--- config.mk ---
export PLATFORM = ihp-sg13g2
export DESIGN_NAME = fp32_div_iter_flat
export DESIGN_NICKNAME = d
export VERILOG_FILES = /design/src/rtl/fp32_pkg.sv /design/src/rtl/fp32_div_iter_if.sv /design/src/rtl/fp32_div_special.sv /design/src/rtl/fp32_div_iter.sv /design/src/flat_wrapper.sv
export SDC_FILE = /design/constraint.sdc
export NUM_CORES = 1
export LEC_CHECK = 0
export BUFFER_PORTS_ARGS = -buffer_cell sg13g2_buf_4
export CORE_MARGIN = 20
export CORE_UTILIZATION = 65
export CTS_CLUSTER_DIAMETER = 120
export DETAILED_ROUTE_END_ITERATION = 10
export PLACE_DENSITY_LB_ADDON = 0.08
export SLEW_MARGIN = 30
export SYNTH_ARGS = -nofsm -noshare
export SYNTH_HDL_FRONTEND = slang
export SYNTH_SLANG_ARGS = --single-unit
--- constraint.sdc ---
create_clock -name clk -period 3.7 [get_ports clk]
set_clock_uncertainty 0.15 [all_clocks]
set_input_delay 0.74 -clock clk [delete_from_list [all_inputs] [get_ports clk]]
set_output_delay 0.74 -clock clk [all_outputs]
set_load 0.1 [all_outputs]
--- src/rtl/fp32_pkg.sv ---
// rtl/fp32_pkg.sv - shared FP32 types, constants and divider state encodings
package fp32_pkg;

    typedef struct packed {
        logic        sign;
        logic [7:0]  exp;
        logic [22:0] man;
    } fp32_t;

    localparam int          FP32_BIAS    = 127;
    localparam logic [31:0] FP32_QNAN    = 32'h7FC0_0000;
    localparam logic [7:0]  FP32_INF_EXP = 8'hFF;

    // Quotient bits developed per operation (24 mantissa + guard + one for normalisation)
    localparam int QBITS   = 26;
    // Accepting edge to out_valid: QBITS divide cycles plus one rounding cycle
    localparam int LATENCY = QBITS + 1;

    typedef enum logic [1:0] {IDLE, DIVIDE, ROUND, DONE} div_state_e;
    typedef enum logic [1:0] {SP_NONE, SP_NAN, SP_INF, SP_ZERO} special_e;

endpackage

--- src/rtl/fp32_div_iter_if.sv ---
// rtl/fp32_div_iter_if.sv - operand/result handshake bundle for the FP32 divider
interface fp32_div_iter_if;
    logic        in_valid;
    logic        in_ready;
    logic [31:0] div1;
    logic [31:0] div2;
    logic        out_valid;
    logic        out_ready;
    logic [31:0] quotient;
    logic [3:0]  flags;

    modport master (
        output in_valid, div1, div2, out_ready,
        input  in_ready, out_valid, quotient, flags
    );

    modport slave (
        input  in_valid, div1, div2, out_ready,
        output in_ready, out_valid, quotient, flags
    );
endinterface

--- src/rtl/fp32_div_special.sv ---
// rtl/fp32_div_special.sv - classifies divide operands into special-case results
module fp32_div_special
    import fp32_pkg::*;
(
    input  logic [7:0]  a_exp,
    input  logic [22:0] a_man,
    input  logic [7:0]  b_exp,
    input  logic [22:0] b_man,
    output special_e    sp,
    output logic        invalid,
    output logic        div_by_zero
);

    logic a_nan, a_inf, a_zero, b_nan, b_inf, b_zero;

    // Denormals (exp==0) are classed as zero
    always_comb begin
        a_nan  = (a_exp == FP32_INF_EXP) && (a_man != '0);
        a_inf  = (a_exp == FP32_INF_EXP) && (a_man == '0);
        a_zero = (a_exp == 8'h00);
        b_nan  = (b_exp == FP32_INF_EXP) && (b_man != '0);
        b_inf  = (b_exp == FP32_INF_EXP) && (b_man == '0);
        b_zero = (b_exp == 8'h00);
    end

    // Priority: NaN-producing cases, inf dividend, divide by zero, zero result
    always_comb begin
        sp          = SP_NONE;
        invalid     = 1'b0;
        div_by_zero = 1'b0;
        if (a_nan || b_nan || (a_zero && b_zero) || (a_inf && b_inf)) begin
            sp      = SP_NAN;
            invalid = 1'b1;
        end else if (a_inf) begin
            sp = SP_INF;
        end else if (b_zero) begin
            sp          = SP_INF;
            div_by_zero = 1'b1;
        end else if (a_zero || b_inf) begin
            sp = SP_ZERO;
        end
    end

endmodule

--- src/rtl/fp32_div_iter.sv ---
// rtl/fp32_div_iter.sv - iterative radix-2 restoring FP32 divider, one quotient bit per clock
module fp32_div_iter
    import fp32_pkg::*;
(
    input  logic              clk,
    input  logic              rst,
    fp32_div_iter_if.slave    bus
);

    div_state_e       state, state_nxt;
    logic [4:0]       cnt;
    logic             sign_r, inv_r, dbz_r;
    special_e         sp_r;
    logic [23:0]      m2_r;
    logic [24:0]      rem_r;
    logic [25:0]      q_r;
    logic signed [9:0] exp_r;
    logic [31:0]      quot_r;
    logic [3:0]       flags_r;

    fp32_t            a, b;
    special_e         sp_in;
    logic             inv_in, dbz_in;
    logic signed [9:0] exp_in;

    logic             ge;
    logic [24:0]      rem_diff;

    logic [23:0]      man_pre;
    logic [22:0]      man_rnd;
    logic             guard, sticky, inc, carry;
    logic signed [9:0] exp_adj, exp_fin;
    logic [31:0]      res_q;
    logic [3:0]       res_f;

    assign a = bus.div1;
    assign b = bus.div2;

    fp32_div_special u_special (
        .a_exp       (a.exp),
        .a_man       (a.man),
        .b_exp       (b.exp),
        .b_man       (b.man),
        .sp          (sp_in),
        .invalid     (inv_in),
        .div_by_zero (dbz_in)
    );

    // Biased exponent difference, kept signed so over/underflow show up after rounding
    always_comb begin
        exp_in = $signed({2'b00, a.exp}) - $signed({2'b00, b.exp}) + 10'(FP32_BIAS);
    end

    // One restoring step: subtract the divisor when it fits
    always_comb begin
        ge       = (rem_r >= {1'b0, m2_r});
        rem_diff = ge ? (rem_r - {1'b0, m2_r}) : rem_r;
    end

    // Normalise, round to nearest even and form the packed result
    always_comb begin
        if (q_r[25]) begin
            man_pre = q_r[25:2];
            guard   = q_r[1];
            sticky  = q_r[0] | (rem_r != '0);
            exp_adj = exp_r;
        end else begin
            man_pre = q_r[24:1];
            guard   = q_r[0];
            sticky  = (rem_r != '0);
            exp_adj = exp_r - 10'sd1;
        end
        inc     = guard && (sticky || man_pre[0]);
        carry   = inc && (&man_pre);
        man_rnd = man_pre[22:0] + {22'd0, inc};
        exp_fin = carry ? (exp_adj + 10'sd1) : exp_adj;

        res_q = '0;
        res_f = '0;
        case (sp_r)
            SP_NAN: begin
                res_q = FP32_QNAN;
                res_f = {inv_r, 3'b000};
            end
            SP_INF: begin
                res_q = {sign_r, FP32_INF_EXP, 23'd0};
                res_f = {1'b0, dbz_r, 2'b00};
            end
            SP_ZERO: begin
                res_q = {sign_r, 31'd0};
            end
            default: begin
                if (exp_fin >= 10'sd255) begin
                    res_q = {sign_r, FP32_INF_EXP, 23'd0};
                    res_f = 4'b0010;
                end else if (exp_fin <= 10'sd0) begin
                    res_q = {sign_r, 31'd0};
                    res_f = 4'b0001;
                end else begin
                    res_q = {sign_r, exp_fin[7:0], man_rnd};
                end
            end
        endcase
    end

    // State register
    always_ff @(posedge clk) begin
        if (rst) state <= IDLE;
        else     state <= state_nxt;
    end

    // Next-state logic
    always_comb begin
        state_nxt = state;
        case (state)
            IDLE:    if (bus.in_valid)           state_nxt = DIVIDE;
            DIVIDE:  if (cnt == 5'(QBITS - 1))   state_nxt = ROUND;
            ROUND:                               state_nxt = DONE;
            DONE:    if (bus.out_ready)          state_nxt = IDLE;
            default:                             state_nxt = IDLE;
        endcase
    end

    // Handshake outputs decoded from state
    always_comb begin
        bus.in_ready  = (state == IDLE);
        bus.out_valid = (state == DONE);
        bus.quotient  = quot_r;
        bus.flags     = flags_r;
    end

    // Operand capture, quotient iteration and result register
    always_ff @(posedge clk) begin
        if (rst) begin
            cnt     <= '0;
            sign_r  <= 1'b0;
            inv_r   <= 1'b0;
            dbz_r   <= 1'b0;
            sp_r    <= SP_NONE;
            m2_r    <= '0;
            rem_r   <= '0;
            q_r     <= '0;
            exp_r   <= '0;
            quot_r  <= '0;
            flags_r <= '0;
        end else begin
            case (state)
                IDLE: if (bus.in_valid) begin
                    cnt    <= '0;
                    sign_r <= a.sign ^ b.sign;
                    sp_r   <= sp_in;
                    inv_r  <= inv_in;
                    dbz_r  <= dbz_in;
                    m2_r   <= {b.exp != 8'h00, b.man};
                    rem_r  <= {1'b0, a.exp != 8'h00, a.man};
                    q_r    <= '0;
                    exp_r  <= exp_in;
                end
                DIVIDE: begin
                    cnt   <= cnt + 5'd1;
                    q_r   <= {q_r[24:0], ge};
                    rem_r <= rem_diff << 1;
                end
                ROUND: begin
                    quot_r  <= res_q;
                    flags_r <= res_f;
                end
                default: ;
            endcase
        end
    end

endmodule
--- src/flat_wrapper.sv ---
// flat-port wrapper written by rule: the top's interface ports become plain ports
module fp32_div_iter_flat import fp32_pkg::*;
  (clk, rst, bus_in_valid, bus_div1, bus_div2, bus_out_ready, bus_in_ready, bus_out_valid, bus_quotient, bus_flags);
  fp32_div_iter_if bus_i ();
  input  logic clk;
  input  logic rst;
  input wire logic [$bits(bus_i.in_valid)-1:0] bus_in_valid;
  input wire logic [$bits(bus_i.div1)-1:0] bus_div1;
  input wire logic [$bits(bus_i.div2)-1:0] bus_div2;
  input wire logic [$bits(bus_i.out_ready)-1:0] bus_out_ready;
  output wire logic [$bits(bus_i.in_ready)-1:0] bus_in_ready;
  output wire logic [$bits(bus_i.out_valid)-1:0] bus_out_valid;
  output wire logic [$bits(bus_i.quotient)-1:0] bus_quotient;
  output wire logic [$bits(bus_i.flags)-1:0] bus_flags;
  assign bus_i.in_valid = bus_in_valid;
  assign bus_i.div1 = bus_div1;
  assign bus_i.div2 = bus_div2;
  assign bus_i.out_ready = bus_out_ready;
  assign bus_in_ready = bus_i.in_ready;
  assign bus_out_valid = bus_i.out_valid;
  assign bus_quotient = bus_i.quotient;
  assign bus_flags = bus_i.flags;
  fp32_div_iter u_core (.clk(clk), .rst(rst), .bus(bus_i));
endmodule
==> flow_results.org, run 1 <==
** Logic synthesis
- The share of synthesized area in the top cell type comes to 38.0%.
- Count of yosys warnings during synthesis :: 1
- By instance count, the leading cell after synthesis is nor2_1.
- Area contributors post-synth :: dfrbpq_1 38%, a21oi_1 7.0%, nor2_1 6.1%
- Post-synth top area cell :: dfrbpq_1
- The netlist uses 39 different library cells.
- Synthesized area per cell :: 13.8 um2
- After synthesis the netlist holds a flip-flop and latch count of 133.
- Cell types with the highest counts after synthesis :: 144 x nor2_1, 133 x dfrbpq_1, 132 x a21oi_1, 119 x nand2_1, 89 x buf_1
- The synthesized netlist occupies a cell area of 17100 um2.
- Counting every instance in the synthesized netlist gives 1240.
- Ys flop type :: dfrbpq_1
- The share of the Yosys chip area taken by registers is 38.0%.

** Floorplanning
- Placement Rows :: 42
- Count of pins on the block boundary :: 106
- Vertical extent of the die :: 202 um
- For this configuration, the core starts out at a cell density of 66.6%.
- Die ar. :: 41000 um2
- # Taps :: 0
- Die Span X :: 202 um
- The region available for standard cell placement spans 25800 um2.

** Power
- The analysis attributes to cell leakage a power of 458 nW.
- Sequential cell fraction of total power :: 42.4%
- Switching share of power :: 26.0%
- Peak supply drop :: 6.41 mV
- Power density over cell area :: 250 nW/um2
- Internal Power :: 0.00381 W
- In this run the power spent charging and discharging nets is 0.00134 W.
- The clock network burns 35.6% of the power.
- Share of power burned in combinational logic :: 21.9%

** Setup path
- The most critical setup path has its startpoint at u_core.q_r[25].
- In this design, the stage delay of the slowest critical-path cell is 230 ps.
- The signal on the critical path passes through buf_1, buf_1, mux2_1, nand4_1, nor2_2, nand4_1, nor2b_2, nand2b_1, inv_1, a21oi_1, a21oi_1, nor2b_1, buf_1, buf_1, nand3_1, a21oi_1.
- Required time at the worst-slack endpoint :: 3790 ps
- In this run the critical register-to-register path is launched from u_core.q_r[25].
- For this design, the slowest cell found on the critical path is dfrbpq_1.
- The worst setup path is launched from a register.
- In this run the worst path has a maximum fanout of 8.
- The critical path contains buffers and inverters numbering 5 combined.
- By instance count, the cell type seen most on the critical path is buf_1.
- The worst setup path is captured at a register.
- Data arrives at the worst endpoint at 3060 ps.
- Worst setup path class :: reg2reg
- Cell type group with the largest total delay on the critical path :: simple AND/OR/NAND/NOR gates

** STA
- At the pin with the least slew margin, the transition time is 580 ps.
- Setup violations remaining at the end of the flow were counted as 0.
- The total count of max-transition violations in the final report is 0.
- The routed design could run at a clock period as short as 2970 ps.
- Number of max-fanout violations in the final report :: 1
- Measured against its own limit, the worst slew margin works out to 76.9%.
- Peak Freq :: 336 MHz
- Final-layout worst hold slack :: 139 ps
- The final critical path takes up 80.3% of the cycle.
- Total count of hold-check failures in the final report :: 0
- Sum Neg Setup Slack :: 0 ps
- Unrepaired setup endpoints after global routing :: no

** Cells and area
- Share of final-layout standard cells stronger than drive strength 1 :: 11.9%
- Final standard cell utilization of the core :: 79.8%
- Count of filler cells inserted in the layout :: 1116
- Finished Layout Cells :: 1486
- The net count of the finished layout is 1551.
- From synthesis to final layout, the design area changed by 19.8%.
- Ant. Diodes :: 0

** Drt
- Remaining antenna violation count after routing :: 0
- Metal3 wire length :: 15300 um
- Routed Metal2 length :: 19400 um
- Via count normalized by instance count :: 6.35
- Summed over all layers, the routed wires come to 37400 um.
- Metal4 Wirelength :: 2720 um
- DRC viols :: 0
- Count of vias placed by the detailed router :: 9441
- Routed wirelength normalized by instance count :: 25.2 um
- DRC marker count from the first detailed-route iteration :: 710
- Detailed-routing iteration count for the pre-antenna-repair pass :: 4

** Min path
- The tightest min-delay check is of the reg2reg type.
- In this run the most critical hold path is launched from u_core.bus.quotient[12].

** Placed design
- At the end of routability-driven placement, the weighted congestion stood at 0.551.
- In this run, placement finished with an instance count of 1432.
- Number of buffer cells added on primary ports :: 105
- After legalization and detailed placement, the total HPWL measured 28800 um.

** Clock tree
- The H-tree was split into 5 levels.
- TritonCTS built the clock tree.
- The number of gates resized after CTS was 0.
- The cell sitting at the root of the clock tree is a buf_8.
- For the worst-skew pair, the clock arrives at the later sink with an insertion delay of 370 ps.
- Number of hold-repair buffers added at the cts stage :: 0
- CTS max path bufs :: 3
- Clock-pin slew reported for the worst setup and hold paths after clock tree synthesis :: 20 ps
- The number of clock buffers added by TritonCTS is 49.
- Post-CTS Repair Setup Buffers :: 0
- The clock net in this run drives a total of 133 sinks.

** Job
- Maximum capacitance violations :: 0

** Global routing
- Remaining Overflow, GRT :: 0
- Number of antenna violations at the first check in global routing :: 0
- Global Route Usage Sum :: 12.1%
- Largest net degree at the start of global routing :: 17
- The number of global-route vias before repair came to 9154.
- First-pass GRT wire length :: 59500 um

** Outcome
- The final reports fail on max-fanout violations.
- The flow ran to the end, but the final reports show violations.
[kinds of logic after synthesis]
| group | count (synthesis) | share of synthesized area (%) |
|---|---|---|
| flip-flops | 133 | 38.0 |
| buffers and inverters | 167 | 8.32 |
| multiplexers | 16 | 1.69 |
| other | 1 | 0.0423 |
| XOR/XNOR | 72 | 6.09 |
| AO/OA/AOI/OAI | 303 | 17.6 |
| AND/OR/NAND/NOR | 548 | 28.3 |
[through the flow]
stage	setup WS, ps	total power [W]	instance area [um2]
after floorplan	1390	0.00311	18100
after global placement	953	0.00326	19000
after detailed placement	791	0.00329	19000
after CTS	795	0.00513	20600
after global routing	499	0.00534	20600
final	727	0.00514	20600
[worst register-to-register path, stage by stage, from the launching register on]
cell and delay, ps:
dfrbpq_1 230, buf_1 200, buf_1 180, mux2_1 150, nand4_1 170, nor2_2 140, nand4_1 220, nor2b_2 180
nand2b_1 150, inv_1 60, a21oi_1 100, a21oi_1 110, nor2b_1 210, buf_1 210, buf_1 160, nand3_1 110
a21oi_1 120
[registers in the layout, summed over array words and instances (netlist names)]
signal,count
u_core.exp_r,10
u_core.sign_r,1
u_core.sp_r,2
u_core.q_r,26
u_core.inv_r,1
u_core.rem_r,25
u_core.cnt,5
u_core.m2_r,24
u_core.dbz_r,1
u_core.bus.quotient,32
u_core.bus.flags,4
u_core.state,2
[placed cells by master, fill, tap and decap left out, types with 25 or more instances in the layout]
cell type and instances:
nor2_1 144, dfrbpq_1 133, tiehi 133, a21oi_1 132, nand2_1 119, buf_4 105, buf_1 82, o21ai_1 76
a22oi_1 64, inv_1 44, xnor2_1 41, nand2b_1 37, nor3_1 33, buf_8 33, nor2b_1 32, xor2_1 31
nand4_1 28, nand3_1 28, and2_1 25
[power groups by stage]
| stage | clock (W) | sequential (W) | combinational (W) |
|---|---|---|---|
| 2_1_floorplan | 0 | 0.00217 | 0.000937 |
| 3_3_place_gp | 0 | 0.00219 | 0.00107 |
| 3_5_place_dp | 0 | 0.00220 | 0.00109 |
| 4_1_cts | 0.00184 | 0.00218 | 0.00111 |
| 5_1_grt | 0.00191 | 0.00220 | 0.00123 |
| 6_report | 0.00183 | 0.00218 | 0.00113 |
[cell type report]
class / instances / area (um2) / area share (%)
Multi-Input combinational cell: 939 / 9200 / 44.8
Sequential cell: 133 / 6520 / 31.7
Timing Repair Buffer: 187 / 2120 / 10.3
Clock buffer: 49 / 1500 / 7.32
Tie cell: 133 / 965 / 4.70
Inverter: 40 / 220 / 1.07
Clock inverter: 5 / 27.2 / 0.132
[metal layers]
layer	vias up	share of wire [%]	GRT usage, %
Metal1	4725	-	-
Metal2	4280	52	31.7
Metal3	436	41	17.8
Metal4	0	7.3	0.644
Metal5	-	0	0
[worst paths after layout]
kind,to,slack (ps),cells after the start
worst max register to register,u_core.bus.quotient[0],730,16
worst min register to register,u_core.bus.quotient[12],140,2
worst max-delay path,u_core.bus.quotient[0],730,16
worst min-delay path,u_core.bus.quotient[12],140,2
Power figures use the tool's default switching activity.
==> run 2: changes to the inputs <==
--- a/config.mk
+++ b/config.mk
@@ -7,7 +7,7 @@
 export LEC_CHECK = 0
 export BUFFER_PORTS_ARGS = -buffer_cell sg13g2_buf_4
 export CORE_MARGIN = 20
-export CORE_UTILIZATION = 65
+export CORE_UTILIZATION = 61
 export CTS_CLUSTER_DIAMETER = 120
 export DETAILED_ROUTE_END_ITERATION = 10
 export PLACE_DENSITY_LB_ADDON = 0.08
==> constraint.sdc (replaced) <==
create_clock -name clk -period 2.8 [get_ports clk]
set_clock_uncertainty 0.15 [all_clocks]
set_input_delay 0.56 -clock clk [delete_from_list [all_inputs] [get_ports clk]]
set_output_delay 0.56 -clock clk [all_outputs]
set_load 0.1 [all_outputs]
==> run 2 against run 1 <==
Against the previous run: the run still ends with max-fanout violations unresolved; design area is 0.60% higher; final cell count grew 1.0%; via count down 2.4%; utilization is 3.6 points lower; worst setup slack got worse by 570 ps; global-route usage is 0.87 points lower; critical path depth decreased by 1; routed wire length down 2.3%; fmax rose by 12%; count of clock-buffer cells in the layout did not move; clock power is 32% higher; hold slack worse by 1.8 ps.
==> flow_results.org, run 2 (synthesis results as in run 1) <==
** Global routing
- Global-route track usage on Metal2 :: 28.8%
- Global routing used 0.250% of the available Metal4 tracks.
- Global routing used 17.3% of the available Metal3 tracks.
- Via count of the first global-routing pass :: 8861
- Global routing consumed, over all layers together, 11.3% of the routing resources.
- Global routing finished with a remaining overflow of 0.
- The global routing stage identified its most utilized layer as Metal2.
- The first global-routing pass estimated 57200 um of wire.
- Number of antenna violations at the first check in global routing :: 0
- Entering global routing, the biggest net connects 17 pins.

** Floorplanning
- The floorplan step defined a die boundary enclosing 43100 um2.
- Pin placement for this block handled 106 I/O pins.
- Placement Rows :: 43
- The die is 208 um wide.
- In this run the standard cell core region covers 27200 um2.
- Vertical extent of the die :: 208 um
- Once the floorplan was initialized, standard cells occupied 63.2% of the core.
- # Taps :: 0

** Clock tree
- Clock tree from TritonCTS :: done
- Number of clock sinks seen by CTS :: 133
- The later pin in the worst-skew pair is clocked with a latency of 370 ps.
- CTS max path bufs :: 3
- Root buffer selected by CTS :: buf_8
- Counting the buffers created by CTS gives 49.
- Number of levels in the clock H-tree :: 5
- Clock-pin slew was measured on the worst setup and hold paths at 30 ps.

** STA
- Number of setup violations in the final report :: 0
- The max-fanout violation count came to 1.
- The routed design could run at a clock period as short as 2650 ps.
- Setup repair after global routing could not meet its margin everywhere.
- Total count of hold-check failures in the final report :: 0
- Worst-Margin Slew :: 495 ps
- Peak Freq :: 378 MHz
- The total count of max-transition violations in the final report came to 0.
- Of the available clock period, the critical path in the final layout requires 94.5%.
- Rel. slew slack :: 80.3%

** Cells and area
- Net count reported at finish :: 1566
- The finished cells cover 20700 um2.
- Share of final-layout standard cells stronger than drive strength 1 :: 12.1%
- The library cell used most frequently in the layout, excluding fill and tap cells, is nor2_1.
- From synthesis to final layout, the design area changed by 20.6%.
- 0 antenna diodes ended up in the layout.
- Largest register FFs :: 32
- The top cell types in the final layout, fill and taps aside, are 144 x nor2_1, 133 x dfrbpq_1, 133 x tiehi.

** Drt
- After detailed routing, the average wire length per cell comes to 24.3 um.
- Routed Wire Length :: 36500 um
- Via count normalized by instance count :: 6.14
- Count of vias placed by the detailed router :: 9212
- Remaining antenna violation count after routing :: 0
- The first routing iteration left 551 violations.
- After detailed routing, the number of remaining DRC violations is 0.
- For this run, the detailed router's first-pass iteration total came to 4.

** Setup path
- Required time at the worst-slack endpoint :: 2880 ps
- STA classifies the critical path endpoint as a register.
- Critical Path AT :: 2720 ps
- By startpoint and endpoint, the worst setup path is classified as reg2reg.
- Critical Path Fanout Max :: 8
- STA classifies the critical path startpoint as a register.

** Min path
- The tightest min-delay check is of the reg2reg type.

** Placed design
- Summing all placed instances gives a cell area of 19100 um2.
- Detailed placement finished with a half-perimeter wire length of 28300 um.
- Buffers placed on the I/O ports in this run total 105.
- Routability congestion estimate :: 0.552

** Power
- VDD sags by at most 4.00 mV.
- Power spread over the standard cell area amounts to 329 nW/um2.
- Summing internal, switching and leakage power gives 0.00680 W.
- Standby leakage power :: 539 nW

** Job
- Maximum capacitance violations :: 0

** Outcome
- Status :: finished with violations
- Violations in the final reports :: max-fanout violations
run 2: changes by cell type in the layout (fill, tap and decap cells not counted):
cell / before / now
or2_1: 20 / 19
buf_1: 82 / 95
nor2b_2: 2 / 3
or2_2: 0 / 1
nor2b_1: 32 / 31
buf_4: 105 / 106
buf_2: 0 / 1
run 2: what timing repair did:
action                                 CTS  global route
resized for setup                        0             5
setup endpoints to repair                0            43
setup buffers                            0             7
hold buffers                             0             0
endpoints found under the hold margin    0             0
run 2: critical path, stage by stage, from the launching register on:
cell and delay (ps):
dfrbpq_1 200, nor2b_2 150, a221oi_1 130, buf_1 110
nand2b_1 80, a22oi_1 140, nand4_1 280, nand4_1 180
nand4_1 190, a221oi_1 170, buf_4 190, nor2_2 80
buf_1 140, a21oi_1 100, o21ai_1 80, a221oi_1 130
run 2: final cells by class:
class	instances	area, um2
tie cells	133	965
clock buffers	49	1500
flip-flops and latches	133	6520
repair buffers	202	2240
multi-input cells	939	9210
fillers	1233	6480
clock inverters	5	27.2
inverters	40	220
run 2: path summary, 6_finish.rpt:
path              slack, ps  cells past startpoint                     from                       to
setup / recovery        150                     15           u_core.m2_r[0]         u_core.rem_r[16]
hold reg to reg         140                      2  u_core.bus.quotient[21]  u_core.bus.quotient[21]
hold / removal          140                      2  u_core.bus.quotient[21]  u_core.bus.quotient[21]
setup reg to reg        150                     15           u_core.m2_r[0]         u_core.rem_r[16]
run 2: stage by stage:
step                      hold slack [ps]  utilization (%)  setup WS [ps]  instances  TNS (ps)
after floorplan                       124                -            521       1372         0
after global placement                131             70.3            155       1440         0
after detailed placement              133             70.3           45.0       1440         0
after CTS                             141             75.9           42.1       1494         0
after global routing                  155             76.1          -43.7       1501     -53.3
final                                 137             76.1            154       1501         0
run 2: metal layers:
layer / vias up / wire length (um)
Metal1: 4761 / -
Metal4: 0 / 1610
Metal3: 262 / 15800
Metal5: - / 0
Metal2: 4189 / 19200
run 2: power by group:
group	internal (W)	switching (W)	total, W
clock network	0.00170	0.000709	0.00241
logic	0.000604	0.000908	0.00151
registers	0.00276	0.000127	0.00289
==> run 3: changes to the inputs <==
--- a/config.mk
+++ b/config.mk
@@ -5,9 +5,10 @@
 export SDC_FILE = /design/constraint.sdc
 export NUM_CORES = 1
 export LEC_CHECK = 0
+export ABC_AREA = 1
 export BUFFER_PORTS_ARGS = -buffer_cell sg13g2_buf_4
 export CORE_MARGIN = 20
-export CORE_UTILIZATION = 61
+export CORE_UTILIZATION = 60
 export CTS_CLUSTER_DIAMETER = 120
 export DETAILED_ROUTE_END_ITERATION = 10
 export PLACE_DENSITY_LB_ADDON = 0.08
==> run 3 against run 2 <==
Against the previous run: the run still ends with max-fanout violations unresolved; via count decreased by 5.6%; synthesized cell count decreased by 7.0%; register-to-register slack got worse by 140 ps; largest cell class unchanged; combinational power increased by 14%; worst setup slack got worse by 140 ps; utilization increased by 3.8 points; critical endpoint is now u_core.bus.quotient[9]; non-clock buffer count increased by 30; die area decreased by 5.7%.
==> flow_results.org, run 3 <==
** Logic synthesis
- Area contributors post-synth :: dfrbpq_1 42%, o21ai_1 8.6%, a21oi_1 7.5%
- Synthesis inferred 133 register bits.
- Register area share after synthesis :: 41.6%
- Synthesis produced 1153 cells.
- Synthesized area per cell :: 13.6 um2
- Top-count cell post-synth :: o21ai_1
- Post-synth top area cell :: dfrbpq_1
- In this run, distinct cell masters in the synthesized netlist total 36.
- Netlist Area Pre-Place :: 15700 um2
- Area share of the largest cell type after synthesis :: 41.6%
- Cell types with the highest counts after synthesis :: 148 x o21ai_1, 133 x dfrbpq_1, 133 x nand2_1, 130 x a21oi_1, 128 x nor2_1
- Ys flop type :: dfrbpq_1
- For this run, the number of Yosys warnings is 1.

** Job
- Maximum capacitance violations :: 0

** Placed design
- Routability congestion estimate :: 0.569
- Summed over all nets, the half-perimeter wirelength after detailed placement is 25700 um.
- Number of buffer cells added on primary ports :: 105
- The placed instances occupy a cell area of 18200 um2.

** Clock tree
- Counting every sink on the clock net gives 133.
- TritonCTS built the clock tree.
- Number of levels in the clock H-tree :: 5
- The number of hold buffers added after CTS was 0.
- For the worst-skew pair, the clock arrives at the later sink with an insertion delay of 370 ps.
- Buffers inserted during clock tree synthesis total 49.
- The cell sitting at the root of the clock tree is a buf_8.
- CTS max path bufs :: 3
- Clock-pin slew reported for the worst setup and hold paths after clock tree synthesis :: 30 ps

** STA
- Headroom to the max-slew limit came out at 80.1%.
- Peak Freq :: 359 MHz
- Setup violations remaining at the end of the flow were counted as 0.
- Max-slew violation total from the final report :: 0
- Final-layout worst hold slack :: 135 ps
- Sum Neg Setup Slack :: 0 ps
- The count of endpoints failing hold in the final timing report was 0.
- Period utilisation layout :: 99.6%
- For the finished layout, the period the worst path requires is 2790 ps.
- Unrepaired setup endpoints after global routing :: yes
- Worst-Margin Slew :: 500 ps
- The max-fanout violation count is 1.

** Global routing
- Global routing consumed, over all layers together, 10.8% of the routing resources.
- Via count of the first global-routing pass :: 8417
- Number of antenna violations at the first check in global routing :: 0
- The first global-routing pass estimated 52400 um of wire.
- Largest net degree at the start of global routing :: 17
- Remaining Overflow, GRT :: 0

** Floorplanning
- The initial utilization of the core area, before any placement, comes to 61.2%.
- From bottom edge to top edge, the die measures 202 um.
- Across the placement rows, the number of tap cells is 0.
- After floorplanning, the core was sized to cover 25600 um2.
- In this run the horizontal extent of the chip is 202 um.
- For this design the top-level I/O count stands at 106.
- Die ar. :: 40700 um2
- Placement Rows :: 42

** Outcome
- Violations in the final reports :: max-fanout violations
- The flow ran to the end, but the final reports show violations.

** Setup path
- Data arrives at the worst endpoint at 2880 ps.
- Sort of element at the end of the critical path :: register
- Startpoint kind of the worst setup timing path :: register
- Worst setup path class :: reg2reg
- Critical Path Fanout Max :: 8
- Data on the critical path is required at its endpoint by 2890 ps.

** Cells and area
- The final layout contains 1576 nets.
- Largest register FFs :: 32
- Ant. Diodes :: 0
- The filler cells instantiated in the layout total 1051.
- Register area :: 6520 um2
- Summing all multi-input logic gate instances after layout gives 8040 um2.
- Leaving out fill and tap cells, the most frequent cell in the layout is o21ai_1.
- Share of final-layout standard cells stronger than drive strength 1 :: 17.5%
- Signed area change from the synthesized netlist to the final layout :: 30.6%
- After routing the design area is 20500 um2.
- Most frequent cells in the layout :: 148 x o21ai_1, 133 x tiehi, 129 x dfrbpq_1

** Drt
- Dividing the detail-routed via count by the number of cells gives 5.75.
- DRC viols :: 0
- The routed design has 34000 um of wire.
- Detailed-routing iteration count for the pre-antenna-repair pass :: 5
- DRC marker count from the first detailed-route iteration :: 524
- The count of nets left with antenna violations once routing finished came out at 0.
- Count of vias placed by the detailed router :: 8692
- In the final routing, the length of wire on Metal2 measures 18100 um.
- After detailed routing, the average wire length per cell comes to 22.5 um.
- After detailed routing, the Metal4 layer carries 1370 um of wire.
- Summed over all nets, wire length on Metal3 after detailed routing comes to 14500 um.

** Power
- The share of total power dissipated in combinational logic is 24.5%.
- Power density over cell area :: 342 nW/um2
- In this run the power spent charging and discharging nets is 0.00182 W.
- The internal portion of the total power is 0.00519 W.
- Total power :: 0.00701 W
- Sequential cell fraction of total power :: 41.2%
- Peak supply drop :: 13.9 mV
- The clock network accounts for 34.3% of the total power.
- Switching share of power :: 26.0%
- The analysis attributes to cell leakage a power of 477 nW.

** Min path
- In this run the worst hold path is classified as reg2reg.
==> run 3: power by group through the flow <==
stage,clock network [W],registers [W],logic [W]
6_report,0.00240,0.00289,0.00172
5_1_grt,0.00251,0.00290,0.00185
4_1_cts,0.00241,0.00288,0.00148
3_5_place_dp,0,0.00290,0.00145
3_3_place_gp,0,0.00290,0.00142
2_1_floorplan,0,0.00302,0.000936
==> run 3: timing repair <==
action	CTS	global route
cloned	0	0
setup buffers	3	36
setup endpoints to repair	31	57
resized for setup	4	69
pin swaps	2	35
==> run 3: cell type report <==
type / count / area share (%)
multi-input cells: 835 / 39.3
flip-flops and latches: 133 / 31.9
repair buffers: 232 / 13.3
clock buffers: 49 / 7.35
tie cells: 133 / 4.71
inverters: 124 / 3.38
clock inverters: 5 / 0.133
==> run 3: cells by family (layout without fill, tap and decap cells) <==
family                    Yosys count  in the layout  share of synthesized area (%)
and+or+nand+nor                   455            455                           24.9
AOI/OAI and AO/OA                 317            317                           19.0
buffers and inverters             184            410                           8.66
DFF                               133            133                           41.6
xor gates and xnor gates           62             62                           5.74
other                               1            133                         0.0463
muxes                               1              1                          0.116
==> run 3: metrics by stage <==
| step | util, % | instances | setup WS (ps) |
|---|---|---|---|
| final | 80.0 | 1511 | 10.7 |
| after global routing | 80.0 | 1511 | -168 |
| after CTS | 77.3 | 1476 | 9.76 |
| after detailed placement | 71.2 | 1419 | -28.7 |
| after global placement | 71.2 | 1419 | 64.6 |
| after floorplan | - | 1285 | 305 |
==> run 3: worst max-delay path: stages, from the launching register on <==
cell and delay (ps):
dfrbpq_2 240, inv_8 50, buf_1 110, nand2b_1 70, o21ai_1 140, nor4_2 130, nand2_2 130, nor4_2 160
nand2_2 90, nor4_2 120, nand3_1 150, nor2_2 80, nand2b_2 90, o21ai_1 130, nand2b_1 110, nand4_1 90
nand3_1 130, nor2_2 90, buf_8 110, buf_8 80, nand3_1 110, a21oi_1 110
==> run 3: final timing paths <==
| check | from | end | slack [ps] | depth (start not counted) |
|---|---|---|---|---|
| worst min-delay path | u_core.cnt[4] | u_core.cnt[4] | 130 | 1 |
| worst min register to register | u_core.cnt[4] | u_core.cnt[4] | 130 | 1 |
| worst max register to register | u_core.q_r[25] | u_core.bus.quotient[9] | 10 | 21 |
| worst max-delay path | u_core.q_r[25] | u_core.bus.quotient[9] | 10 | 21 |
==> run 3: metal layers <==
metal | track usage [%] | share of wire, %
Metal2 | 27.2 | 53
Metal3 | 16.8 | 43
Metal4 | 0.194 | 4.0
Metal5 | 0 | 0.041
